===== src/rtl/fp_mul_pipe.sv =====
// fp_mul_pipe: 3-stage IEEE-754-style multiplier, valid/ready on both sides.
// Ports: clk, rst_n (sync, active-low), in_valid/in_ready/in_a/in_b,
//   out_valid/out_ready/out_result/out_flags {invalid,overflow,underflow,inexact}.
// Params: EXP_W, MAN_W. Macro FP_MUL_RNE_EN: round-nearest-even, else truncate.
module fp_mul_pipe #(
  parameter int EXP_W = 8,
  parameter int MAN_W = 23
) (
  input  logic                     clk,
  input  logic                     rst_n,
  input  logic                     in_valid,
  output logic                     in_ready,
  input  logic [EXP_W+MAN_W:0]     in_a,
  input  logic [EXP_W+MAN_W:0]     in_b,
  output logic                     out_valid,
  input  logic                     out_ready,
  output logic [EXP_W+MAN_W:0]     out_result,
  output logic [3:0]               out_flags
);

  localparam int W    = 1 + EXP_W + MAN_W;
  localparam int SW   = MAN_W + 1;
  localparam int PW   = 2 * SW;
  localparam int XW   = EXP_W + 2;
  localparam int BIAS = (1 << (EXP_W - 1)) - 1;
  localparam int EMAX = (1 << EXP_W) - 1;

  localparam logic signed [XW-1:0] BIAS_S = XW'(BIAS);
  localparam logic signed [XW-1:0] EMAX_S = XW'(EMAX);

  typedef enum logic [1:0] {
    K_NORM, K_ZERO, K_INF, K_NAN
  } kind_e;

  typedef struct packed {
    logic               sgn;
    kind_e              kind;
    logic               inv;
    logic signed [XW-1:0] exp;
    logic [SW-1:0]      ma;
    logic [SW-1:0]      mb;
  } s1_t;

  typedef struct packed {
    logic               sgn;
    kind_e              kind;
    logic               inv;
    logic signed [XW-1:0] exp;
    logic [PW-1:0]      prod;
  } s2_t;

  logic advance;
  logic s1_v_q, s2_v_q, out_v_q;
  s1_t  s1_d, s1_q;
  s2_t  s2_d, s2_q;
  logic [W-1:0] res_d, res_q;
  logic [3:0]   flg_d, flg_q;

  // Whole pipe moves together; bubbles hold too.
  assign advance    = !out_v_q || out_ready;
  assign in_ready   = advance;
  assign out_valid  = out_v_q;
  assign out_result = res_q;
  assign out_flags  = flg_q;

  // S1: unpack, classify, sign, exponent sum
  logic [EXP_W-1:0] ea, eb;
  logic [MAN_W-1:0] fa, fb;
  logic a_nan, b_nan, a_inf, b_inf, a_zero, b_zero;

  always_comb begin
    ea     = in_a[W-2:MAN_W];
    eb     = in_b[W-2:MAN_W];
    fa     = in_a[MAN_W-1:0];
    fb     = in_b[MAN_W-1:0];
    a_nan  = (&ea) && (|fa);
    b_nan  = (&eb) && (|fb);
    a_inf  = (&ea) && !(|fa);
    b_inf  = (&eb) && !(|fb);
    // exp==0 covers subnormals: flushed to zero
    a_zero = !(|ea);
    b_zero = !(|eb);

    s1_d      = '0;
    s1_d.sgn  = in_a[W-1] ^ in_b[W-1];
    s1_d.ma   = {1'b1, fa};
    s1_d.mb   = {1'b1, fb};
    s1_d.exp  = $signed({2'b00, ea}) + $signed({2'b00, eb}) - BIAS_S;
    s1_d.kind = K_NORM;
    if (a_nan || b_nan) begin
      s1_d.kind = K_NAN;
    end else if ((a_inf && b_zero) || (a_zero && b_inf)) begin
      s1_d.kind = K_NAN;
      s1_d.inv  = 1'b1;
    end else if (a_inf || b_inf) begin
      s1_d.kind = K_INF;
    end else if (a_zero || b_zero) begin
      s1_d.kind = K_ZERO;
    end
  end

  // S2: significand multiply
  always_comb begin
    s2_d.sgn  = s1_q.sgn;
    s2_d.kind = s1_q.kind;
    s2_d.inv  = s1_q.inv;
    s2_d.exp  = s1_q.exp;
    s2_d.prod = PW'(s1_q.ma) * PW'(s1_q.mb);
  end

  // S3: normalise, round, pack
  logic               msb, guard, sticky, rnd, carry;
  logic [PW-1:0]      shf;
  logic [SW-1:0]      sig;
  logic [SW:0]        sum;
  logic [MAN_W-1:0]   frac;
  logic signed [XW-1:0] e_n, e_r;

  always_comb begin
    msb    = s2_q.prod[PW-1];
    shf    = msb ? s2_q.prod : (s2_q.prod << 1);
    e_n    = s2_q.exp + $signed({{(XW-1){1'b0}}, msb});
    sig    = shf[PW-1 -: SW];
    guard  = shf[MAN_W];
    sticky = |shf[MAN_W-1:0];
`ifdef FP_MUL_RNE_EN
    rnd    = guard && (sticky || sig[0]);
`else
    rnd    = 1'b0;
`endif
    sum    = {1'b0, sig} + {{SW{1'b0}}, rnd};
    // Carry to 2.0 renormalises; the fraction is then zero.
    carry  = sum[SW];
    frac   = carry ? sum[MAN_W:1] : sum[MAN_W-1:0];
    e_r    = e_n + $signed({{(XW-1){1'b0}}, carry});

    res_d = {s2_q.sgn, e_r[EXP_W-1:0], frac};
    flg_d = {3'b000, guard || sticky};
    unique case (s2_q.kind)
      K_NAN: begin
        res_d = {1'b0, {EXP_W{1'b1}}, 1'b1, {(MAN_W-1){1'b0}}};
        flg_d = {s2_q.inv, 3'b000};
      end
      K_INF: begin
        res_d = {s2_q.sgn, {EXP_W{1'b1}}, {MAN_W{1'b0}}};
        flg_d = 4'b0000;
      end
      K_ZERO: begin
        res_d = {s2_q.sgn, {(W-1){1'b0}}};
        flg_d = 4'b0000;
      end
      default: begin
        if (!e_r[XW-1] && (e_r >= EMAX_S)) begin
          res_d = {s2_q.sgn, {EXP_W{1'b1}}, {MAN_W{1'b0}}};
          flg_d = 4'b0101;
        end else if (e_r[XW-1] || (e_r == '0)) begin
          res_d = {s2_q.sgn, {(W-1){1'b0}}};
          flg_d = 4'b0011;
        end
      end
    endcase
  end

  always_ff @(posedge clk) begin
    if (!rst_n) begin
      s1_v_q  <= 1'b0;
      s2_v_q  <= 1'b0;
      out_v_q <= 1'b0;
      res_q   <= '0;
      flg_q   <= '0;
    end else if (advance) begin
      s1_v_q  <= in_valid;
      s2_v_q  <= s1_v_q;
      out_v_q <= s2_v_q;
      res_q   <= res_d;
      flg_q   <= flg_d;
    end
  end

  // Datapath stage registers need no reset; valids qualify them.
  always_ff @(posedge clk) begin
    if (advance) begin
      s1_q <= s1_d;
      s2_q <= s2_d;
    end
  end

endmodule


===== config.mk =====
export PLATFORM = asap7
export DESIGN_NAME = fp_mul_pipe
export DESIGN_NICKNAME = d
export VERILOG_FILES = /design/src/rtl/fp_mul_pipe.sv
export SDC_FILE = /design/constraint.sdc
export NUM_CORES = 2
export LEC_CHECK = 0
export BUFFER_PORTS_ARGS = -buffer_cell BUFx2_ASAP7_75t_R
export CORE_MARGIN = 0.5
export CORE_UTILIZATION = 45
export CORNER = BC
export DETAILED_ROUTE_END_ITERATION = 7
export PLACE_DENSITY = 0.66
export SLEW_MARGIN = 25
export SYNTH_ARGS = -nofsm -noshare
export SYNTH_HDL_FRONTEND = slang
export SYNTH_SLANG_ARGS = --single-unit

===== constraint.sdc =====
# times in ps, capacitances in fF
create_clock -name clk -period 660 [get_ports clk]
set_input_delay 165 -clock clk [delete_from_list [all_inputs] [get_ports clk]]
set_output_delay 165 -clock clk [all_outputs]
set_load 2 [all_outputs]

==> results.json <==
{
  "worstPathArrival_ps": 731,
  "antenna_cells": 0,
  "multiInputGateArea_um2": 269,
  "synth_top_area_share_pct": 26.5,
  "grt_max_degree": 119,
  "nets": 4119,
  "synthTopCellsByArea": "FAx1 27%, NOR2x1 14%, DFFHQNx1 13%, INVx1 10%, XNOR2x2 6.0%",
  "grt_overflow": 0,
  "cp-start-kind": "flop",
  "critical_path_class": "flop to flop",
  "required_ps": 719,
  "drive_gt1_share_pct": 30.9,
  "slew_viol_final": 0,
  "synth_seq_cells": 161,
  "place.gp.congestion": 0.617,
  "ys_warn_count": 1,
  "hpwlAfterDp_um": 6580,
  "timing.slew.headroom_pct": 38.2,
  "std_cell_rows": 105,
  "top_level_ports": 106,
  "wl_um": 7670,
  "layout_common_cells": "836 x INVx1, 561 x NOR2x1, 476 x FAx1",
  "outcome": "complete, but fails checks",
  "yosys.area.top_type": "FAx1",
  "async_flop_share_pct": 0,
  "hp-class": "flop to flop",
  "clockRootBuffer": "BUFx8",
  "die_x_um": 29.5,
  "insertion_delay_ps": 65,
  "start_util_pct": 45.4,
  "synth_seq_area_share_pct": 12.8,
  "grt_setup_unrepaired": "yes",
  "routed-via-count": 25594,
  "vias_per_cell": 6.65,
  "grt_use_total_pct": 11.1,
  "ys_types": 43,
  "postCtsHoldBufs": 0,
  "dieArea_um2": 872,
  "tightest_slew_ps": 198,
  "cpMaxStageDelayCell": "FAx1",
  "avgSynthCellArea_um2": 0.111,
  "die_h_um": 29.5,
  "m3RoutedLength_um": 3670,
  "first_pass_iters": 4,
  "drc": 0,
  "crit_buf_inv": 6,
  "holdWs_ps": 33.1,
  "fin_ws_ps": -12.0,
  "violations": "negative setup slack",
  "grt_pass1_vias": 23488,
  "tritoncts": "done",
  "synthCells": 3314,
  "cts.clk_slew.worst_paths_ps": 13,
  "m4_length_um": 977,
  "cp_max_fo": 11,
  "critical_path.endpoint_type": "flop",
  "area_delta_synth_final_pct": 12.3,
  "fillers": 4280,
  "wl_m2_um": 2940,
  "clock_sinks": 161,
  "skew_ps": 9.36,
  "coreArea_um2": 807,
  "regArea_um2": 47.0,
  "layout_commonest_cell": "INVx1",
  "max_freq_mhz": 1490,
  "min_period_over_period_pct": 102,
  "cts-buffers-inserted": 17,
  "hold_viol": 0,
  "critical_path.max_stage_delay_ps": 48,
  "synthesis.nets": 3858,
  "worstPathCellList": "BUFx6f > OR2x2 > FAx1 > FAx1 > INVx1 > FAx1 > INVx1 > FAx1 > INVx1 > FAx1 > INVx1 > FAx1 > INVx1 > FAx1 > XOR2x2 > AND4x1 > AND5x1 > AOI22x1 > OA211x2 > OA21x2 > OR5x1 > AND5x1 > OR4x1",
  "max_cap_viol_count": 0,
  "grt_pass1_wl_um": 12400,
  "wl_per_cell_um": 1.99,
  "cp_common_cell": "FAx1",
  "ant_nets": 0,
  "clockBufferDepth": 2,
  "fin_crit_ps": 672,
  "htreeDepth": 4,
  "io_buffers": 105,
  "drt_iter0_drc": 571,
  "cp_top_family": "adder cells",
  "synth_area_um2": 366,
  "dominantRegCellSynth": "DFFHQNx1",
  "setup_violations": 4
}
-- cell usage after synthesis (all sizes together) (39+ instances only) --
master,n
MAJ,44
OA21,63
NAND2,64
INV,839
XNOR2,139
NOR2,566
OA211,41
AOI21,39
FA,476
BUF,190
AND2,124
XOR2,84
DFFHQN,161
OR3,51
AO21,148
OR2,119
-- per-stage QoR --
step | worst slack [ps] | instances | setup TNS [ps] | area, um^2 | util (%)
2_1_floorplan | -20.2 | 3314 | -26.9 | 369 | -
3_3_place_gp | -10.0 | 3737 | -21.8 | 394 | 48.8
3_5_place_dp | -17.7 | 3737 | -67.1 | 394 | 48.8
4_1_cts | -0.0808 | 3774 | -0.0808 | 403 | 50.0
5_1_grt | -27.9 | 3851 | -223 | 412 | 51.0
6_report | -12.0 | 3851 | -24.2 | 412 | 51.0
-- layout make-up --
type,instances,share of cell area (%)
Clock inverter,15,0.971
Tap cell,263,1.86
Sequential cell,161,11.4
Timing Repair Buffer,432,10.1
Multi-Input combinational cell,2124,65.4
Clock buffer,17,1.29
Inverter,839,8.93
-- kinds of logic after synthesis --
family	after synthesis	share of synthesized area, %
simple gates	1022	24.9
fa+ha+maj	520	28.1
compound gates	359	10.5
flops	161	12.8
buf+inv	1029	13.8
xor+xnor	223	9.77
-- metal layers --
layer	share of wire, %	GRT usage [%]	vias to the layer above
M1	-	-	9248
M2	38	28.5	14671
M3	48	21.1	1576
M4	13	3.32	97
M5	1.1	1.37	2
M6	0	0	0
M7	0	0	-
-- repair_timing --
item | CTS | global route
resized for setup | 3 | 26
pin swaps | 21 | 37
setup buffers | 5 | 76
setup endpoints to repair | 6 | 19
gates cloned | 0 | 1
-- sequential cells by signal, summed over array words and instances, names as in the netlist --
signal and cells:
msb 1, out_flags 4, out_result 32, out_valid 1
s1_q 60, s1_v_q 1, s2_q 61, s2_v_q 1
-- worst paths after layout --
check,cells after the start,slack (ps),end,from
setup / recovery,23,-12,s2_q[46],s1_q[12]
hold / removal,1,33,s2_q[52],s1_q[52]
hold reg to reg,1,33,s2_q[52],s1_q[52]
setup reg to reg,23,-12,s2_q[46],s1_q[12]
Power is left out: the tool's default activity adds up to more than one toggle a clock period on the data nets, which glitch-free logic cannot reach.
